===== src/rtl/rc4_pkg.sv =====
// rc4_pkg: shared checker state encoding, plaintext character bounds and message address width.
package rc4_pkg;

    typedef enum logic [2:0] {
        IDLE  = 3'd0,
        ADDR  = 3'd1,
        WAIT  = 3'd2,
        CHECK = 3'd3,
        DONE  = 3'd4
    } checker_state_t;

    localparam logic [7:0] CHAR_SPACE   = 8'h20;
    localparam logic [7:0] CHAR_LOWER_A = 8'h61;
    localparam logic [7:0] CHAR_LOWER_Z = 8'h7A;
    localparam logic [7:0] CHAR_UPPER_A = 8'h41;
    localparam logic [7:0] CHAR_UPPER_Z = 8'h5A;

    localparam int MSG_ADDR_W = 8;

endpackage


===== src/rtl/message_checker_char_validator.sv =====
// char_validator: flags space and a-z as legal; MESSAGE_CHECKER_UPPERCASE_EN also admits A-Z.
import rc4_pkg::*;

module char_validator (
    input  logic [7:0] ch,
    output logic       is_legal
);

`ifdef MESSAGE_CHECKER_UPPERCASE_EN
    assign is_legal = (ch == CHAR_SPACE) ||
                      (ch >= CHAR_LOWER_A && ch <= CHAR_LOWER_Z) ||
                      (ch >= CHAR_UPPER_A && ch <= CHAR_UPPER_Z);
`else
    assign is_legal = (ch == CHAR_SPACE) ||
                      (ch >= CHAR_LOWER_A && ch <= CHAR_LOWER_Z);
`endif

endmodule


===== config.mk =====
export PLATFORM = asap7
export DESIGN_NAME = char_validator
export DESIGN_NICKNAME = d
export VERILOG_FILES = /design/src/rtl/rc4_pkg.sv /design/src/rtl/message_checker_char_validator.sv
export SDC_FILE = /design/constraint.sdc
export NUM_CORES = 1
export LEC_CHECK = 0
export BUFFER_PORTS_ARGS = -buffer_cell BUFx4_ASAP7_75t_R
export CORE_AREA = 1 1 5.1 5.3
export CORNER = WC
export DETAILED_ROUTE_END_ITERATION = 10
export DIE_AREA = 0 0 6.1 6.3
export RECOVER_POWER = 25
export SKIP_LAST_GASP = 1
export SLEW_MARGIN = 15
export SYNTH_ARGS = -nofsm -noshare
export SYNTH_HDL_FRONTEND = slang
export SYNTH_SLANG_ARGS = --single-unit

===== constraint.sdc =====
# times in ps, capacitances in fF
create_clock -name vclk -period 407
set_input_delay 40.7 -clock vclk [all_inputs]
set_output_delay 40.7 -clock vclk [all_outputs]
set_load 2 [all_outputs]

==> flow_metrics.tcl, run 1 <==
set metrics [dict create \
    status "finished, final reports clean" \
    cap_violations 0 \
    utilization_pct 16.5 \
    finalSetupViolCount 0 \
    drive_above_1_share_pct 63.2 \
    drtIter0Drc 5 \
    overflow 0 \
    power_frac_comb_pct 100.0 \
    busiest_layer "M2" \
    p_sw_uw 1.01 \
    intPower_uw 2.06 \
    grt_pass1_wl_um 46 \
    hpwl_um 29.2 \
    max_freq_mhz 3340 \
    setup_tns_ps 0 \
    clkPwrFrac_pct 0 \
    nFillCells 79 \
    crit_fanout 2 \
    area_delta_synth_final_pct 195 \
    yosysUniqueCellTypes 8 \
    final_nets 29 \
    ir_worst_vdd_mv 0.266 \
    rsz0062_at_grt "no" \
    firstDrtPassIters 3 \
    place.gp.congestion 0.483 \
    start_util_pct 5.60 \
    fp.dieArea_um2 38.4 \
    ys_seq_area_share_pct 0 \
    whs_endpoint "is_legal" \
    synth_top_cell_area_share_pct 25.4 \
    yosys-top-cells-count "2 x INVx1, 2 x OA211x2" \
    slew_headroom_pct 91.0 \
    fp.dieH_um 6.30 \
    cp.arrival_ps 259 \
    grt_max_degree 5 \
    wirelength_um 32 \
    yosys.area.top_type "OA211x2" \
    crit_required_ps 366 \
    min_path_type "in2out" \
    slew_viol_final 0 \
    hold_violations 0 \
    num_vias 128 \
    report.power.total_uw 3.10 \
    power_density_nw_per_um2 1140 \
    grtUsageTotal_pct 0.922 \
    place_area_um2 2.71 \
    holdBufCountCts 0 \
    port_buffers 9 \
    crit_path_end_kind "output port" \
    clkbuf_count 0 \
    worstMarginPinSlew_ps 28.9 \
    seqPwrFrac_pct 0 \
    grtUsagem4_pct 1.49 \
    avgRoutedWirePerCell_um 0.653 \
    design_area_um2 2.71 \
    viasPerCell 2.61 \
    cts_resized 0 \
    antennaDiodeCount 0 \
    ant_nets 0 \
    cts_setup_buffers 0 \
    worstSetupPathType "in2out" \
    ff_latch_area_um2 0 \
    finalCritPeriodShare_pct 73.6 \
    synth_fp_nets 18 \
    m2_usage_pct 2.64 \
    grt_use_m3_pct 0.732 \
    worstHoldStart "ch[1]" \
    grt_pass1_vias 115 \
    netlist_area_um2 0.919 \
    rows 15 \
    multi_input_area_um2 0.831 \
    nFlopsAndLatches 0 \
    die_w_um 6.10 \
    swShare_pct 32.5 \
    core_um2 16.4 \
    finalCriticalPeriod_ps 300 \
    netlist_top_cells_area "OA211x2 25%, AND4x2 13%, OAI21x1 13%" \
    synthCells 10 \
    io-pin-count 9 \
    drc_errors 0 \
    startpoint_type "input port" \
    cellLeakagePower_nw 26.6 \
    worstHoldPathCells 4 \
    syn_avg_cell_area_um2 0.0919 \
    yosysWarningCount 1 \
]
cell families after synthesis:
logic type             count (synthesis)  synth area share, %
and+or+nand+nor                        5                 52.4
AOI/OAI and AO/OA                      3                 38.1
buffers and inverters                  2                 9.52
through the flow:
step,instances,hold WS [ps],setup WS [ps]
floorplan,10,117,185
global placement,49,186,107
detailed placement,49,186,108
CTS,49,187,107
global route,49,188,102
finish,49,186,107
power groups by stage:
stage               Clock [mW]  Combinational [mW]  Sequential (mW)
finish                       0             0.00310                0
detailed placement           0             0.00311                0
global route                 0             0.00324                0
floorplan                    0            0.000969                0
CTS                          0             0.00312                0
global placement             0             0.00307                0
metal layers:
layer  routed length (µm)  up-vias
M7                      0        -
M6                      0        0
M5                      0        0
M4                     10        0
M3                      5       11
M2                     16       61
M1                      -       56
worst max-delay path by stage:
stage / startpoint / to / slack (ps)
floorplan: ch[4] / is_legal / 185
global placement: ch[1] / is_legal / 107
detailed placement: ch[1] / is_legal / 108
CTS: ch[1] / is_legal / 107
global route: ch[1] / is_legal / 102
finish: ch[1] / is_legal / 107
area by class of cell:
cell class / count / area share (%)
Tap cell: 30 / 32.3
Inverter: 2 / 3.23
Multi-Input combinational cell: 8 / 30.6
Timing Repair Buffer: 9 / 33.9
critical path, stage by stage:
cell and delay [ps]:
BUFx4 36, OR3x1 52, OR4x1 60, AND4x2 30, BUFx4 40
cells in the final DEF, fill, tap and decap left out:
| master | n |
|---|---|
| NAND2x1 | 1 |
| OAI21x1 | 1 |
| INVx1 | 2 |
| NOR2x1 | 1 |
| BUFx4 | 9 |
| OR4x1 | 1 |
| OR3x1 | 1 |
| OA211x2 | 2 |
| AND4x2 | 1 |
No activity file was read; power rests on OpenSTA's default activity.
==> run 2: changes to the inputs <==
clock period = 257 ps   (was 407 ps; I/O delays follow)
==> flow_metrics.tcl, run 2 (synthesis results as in run 1) <==
set metrics [dict create \
    report.power.total_uw 5.13 \
    core_um2 16.4 \
    layout_common_cells "8 x BUFx4, 2 x OA211x2, 2 x INVx1" \
    drive_above_1_share_pct 65.0 \
    design_area_um2 2.80 \
    path_cells "BUFx4 -> OR3x1 -> OR4x1 -> AND4x2 -> BUFx4f" \
    ff_latch_area_um2 0 \
    hpwl_um 30.5 \
    wl_m4_um 9 \
    max_freq_mhz 3950 \
    setup_tns_ps 0 \
    whs_endpoint "is_legal" \
    die_w_um 6.10 \
    ant_nets 0 \
    worstSetupPathType "in2out" \
    finalCritPeriodShare_pct 98.4 \
    startpoint_type "input port" \
    overflow 0 \
    finalSetupViolCount 0 \
    final_nets 30 \
    crit_path_end_kind "output port" \
    io-pin-count 9 \
    place.gp.congestion 0.482 \
    rows 15 \
    drtIter0Drc 3 \
    cp.arrival_ps 227 \
    grt_pass1_vias 113 \
    grt_max_degree 5 \
    slew_viol_final 0 \
    wl_m3_um 7 \
    cap_violations 0 \
    crit_fanout 2 \
    grt_pass1_wl_um 53 \
    start_util_pct 5.60 \
    avgRoutedWirePerCell_um 0.680 \
    worstHoldStart "ch[2]" \
    num_vias 139 \
    min_path_type "in2out" \
    grtUsageTotal_pct 1.06 \
    rsz0062_at_grt "no" \
    antennaDiodeCount 0 \
    worstMarginPinSlew_ps 29.3 \
    nFillCells 81 \
    fp.dieH_um 6.30 \
    dp_cells 50 \
    status "finished, final reports clean" \
    nFlopsAndLatches 0 \
    hold_violations 0 \
    path_delay_family "simple AND/OR/NAND/NOR gates" \
    finalCriticalPeriod_ps 253 \
    firstDrtPassIters 2 \
    slew_headroom_pct 90.9 \
    ir_worst_vdd_mv 0.429 \
    viasPerCell 2.78 \
    critPathSlowestCell "OR4x1" \
    area_delta_synth_final_pct 205 \
    crit_buf_inv 2 \
    cp_slowest_stage_delay_ps 57 \
    place_area_um2 2.78 \
    power_density_nw_per_um2 1830 \
    drc_errors 0 \
    clkbuf_count 0 \
    cellLeakagePower_nw 27.8 \
    wirelength_um 34 \
    crit_required_ps 231 \
    worstHoldPathCells 4 \
    fp.dieArea_um2 38.4 \
    utilization_pct 17.1 \
    wl_m2_um 18 \
    port_buffers 9 \
    final_common_cell "BUFx4" \
    final_cells 50 \
]
run 2: layout make-up:
| type | count | area [µm²] | share of cell area [%] |
|---|---|---|---|
| multi-input cells | 8 | 0.831 | 29.7 |
| inverters | 2 | 0.0875 | 3.13 |
| repair buffers | 10 | 1.01 | 35.9 |
| well taps | 30 | 0.875 | 31.3 |
run 2: how the worst max path moves through the flow:
stage / start / endpoint / slack [ps] / cells past startpoint
6_report: ch[3] / is_legal / 4 / 5
5_1_grt: ch[3] / is_legal / 2 / 5
4_1_cts: ch[3] / is_legal / 4 / 5
3_5_place_dp: ch[4] / is_legal / -12 / 5
3_3_place_gp: ch[4] / is_legal / -11 / 5
2_1_floorplan: ch[4] / is_legal / 65 / 3
run 2: timing repair:
action / in CTS / in global routing
setup buffers: 0 / 0
hold buffers: 0 / 0
resized for setup: 1 / 0
endpoints found under the setup margin: 1 / 0
run 2: metrics by stage:
stage | hold slack [ps] | setup WS (ps)
after floorplan | 86.7 | 64.9
after global placement | 159 | -11.0
after detailed placement | 160 | -12.4
after CTS | 152 | 3.59
after global routing | 154 | 1.73
final | 152 | 4.00
run 2: metal layers:
layer	up-vias	GRT usage, %	share of wire (%)
M1	58	-	-
M2	69	3.56	53
M3	12	0.814	21
M4	0	1.15	26
M5	0	0	0
M6	0	0	0
M7	-	0	0
run 2: power by group:
part	internal, mW	switching (mW)	leakage, nW
clock network	0	0	0
logic	0.00342	0.00168	27.8
registers	0	0	0
total	0.00342	0.00168	27.8
run 2: tightest hold or removal path: stages:
cell,delay (ps)
BUFx4,31
OAI21x1,14
AND4x2,28
BUFx4f,27
==> run 3: changes to the inputs <==
ABC_AREA = 1   (was unset)
==> flow_metrics.tcl, run 3 <==
set metrics [dict create \
    status "finished, final reports clean" \
    yosys.area.top_type "AOI21x1" \
    fp.dieArea_um2 38.4 \
    synth_compound_area_share_pct 38.1 \
    yosysUniqueCellTypes 9 \
    synthMostInstantiatedCell "INVx1" \
    synthCells 18 \
    netlist_area_um2 1.53 \
    grt_max_degree 4 \
    crit_fanout 3 \
    core_um2 16.4 \
    grt_pass1_vias 182 \
    fin_ws_ps 18.7 \
    ir_worst_vdd_mv 0.298 \
    fp.dieH_um 6.30 \
    nFlopsAndLatches 0 \
    yosys-top-cells-count "5 x INVx1, 4 x AOI21x1, 3 x NAND2x1" \
    pre_cts_slack_ps 22.6 \
    clkbuf_count 0 \
    finalSetupViolCount 0 \
    nFillCells 77 \
    area_delta_synth_final_pct 116 \
    worstMarginPinSlew_ps 42.0 \
    firstDrtPassIters 1 \
    io-pin-count 9 \
    crit_path_end_kind "output port" \
    holdBufCountCts 0 \
    netlist_top_cells_area "AOI21x1 30%, NAND2x1 17%, INVx1 14%" \
    cp.arrival_ps 213 \
    num_vias 156 \
    hold_violations 0 \
    finalCriticalPeriod_ps 238 \
    yosys.area_share.simple_pct 43.8 \
    die_w_um 6.10 \
    ant_nets 0 \
    min_path_type "in2out" \
    drtIter0Drc 0 \
    start_util_pct 9.33 \
    syn_avg_cell_area_um2 0.0851 \
    grtUsageTotal_pct 1.34 \
    slew_headroom_pct 86.9 \
    place.gp.congestion 0.457 \
    cellLeakagePower_nw 31.5 \
    layout_common_cells "9 x BUFx4, 6 x INVx1, 4 x AOI21x1" \
    hpwl_um 34.4 \
    synth_xor_area_share_pct 0 \
    slew_viol_final 0 \
    wirelength_um 34 \
    ys_seq_area_share_pct 0 \
    design_area_um2 3.31 \
    rows 15 \
    cts_setup_buffers 0 \
    hold_slack_ps 162 \
    ff_latch_area_um2 0 \
    crit_required_ps 231 \
    drive_above_1_share_pct 40.7 \
    startpoint_type "input port" \
    setup_tns_ps 0 \
    max_freq_mhz 4200 \
    grt_pass1_wl_um 70 \
    cap_violations 0 \
    multi_input_area_um2 1.25 \
    synth_comb_area_leader "simple AND/OR/NAND/NOR gates" \
    drc_errors 0 \
    overflow 0 \
    cts_resized 0 \
    power_density_nw_per_um2 1990 \
    viasPerCell 2.74 \
    final_nets 37 \
    yosysWarningCount 1 \
    antennaDiodeCount 0 \
    report.power.total_uw 6.60 \
    place_area_um2 3.32 \
    finalCritPeriodShare_pct 92.7 \
    worstSetupPathType "in2out" \
    rsz0062_at_grt "no" \
    synthAdderAreaFrac_pct 0 \
    synth_top_cell_area_share_pct 30.5 \
    synth_fp_nets 26 \
    port_buffers 9 \
    final_common_cell "BUFx4" \
    avgRoutedWirePerCell_um 0.596 \
]
[run 3: cell types whose count changed in the layout (fill, tap and decap cells not counted), moves of 2 or more]
cell / delta
INVx1: +4
OA211x2: -2
NAND2x1: +2
AOI21x1: +4
[run 3: layout make-up]
cell class | count | area share (%)
multi-input cells | 12 | 37.9
repair buffers | 9 | 27.8
well taps | 30 | 26.4
inverters | 6 | 7.93
[run 3: cells by family after synthesis]
group                  Yosys count
and+or+nand+nor                  7
buffers and inverters            6
AOI/OAI and AO/OA                5
[run 3: path summary, 6_finish.rpt]
kind / from / end / slack (ps) / cells after the start
setup / recovery: ch[6] / is_legal / 19 / 6
hold / removal: ch[2] / is_legal / 162 / 5
[run 3: worst max-delay path: stages]
cell	delay, ps
BUFx4	32
INVx1	19
OR3x1	46
AOI21x1	27
NOR2x2	20
BUFx4	43
[run 3: power by group]
group | total [mW] | internal [mW] | switching [mW]
Combinational | 0.00660 | 0.00360 | 0.00297
Clock | 0 | 0 | 0
Sequential | 0 | 0 | 0
Total | 0.00660 | 0.00360 | 0.00297
[run 3: stage by stage]
step / utilization [%] / instances
final: 20.2 / 57
after global routing: 20.2 / 57
after CTS: 20.3 / 57
after detailed placement: 20.3 / 57
after global placement: 20.3 / 57
after floorplan: - / 18
[run 3: per-layer routing]
metal | share of wire [%] | GRT usage [%] | wire [µm]
M2 | 38 | 3.56 | 13
M3 | 41 | 2.28 | 14
M4 | 5.9 | 0.115 | 2
M5 | 8.8 | 0.653 | 3
M6 | 0 | 0 | 0
M7 | 0 | 0 | 0
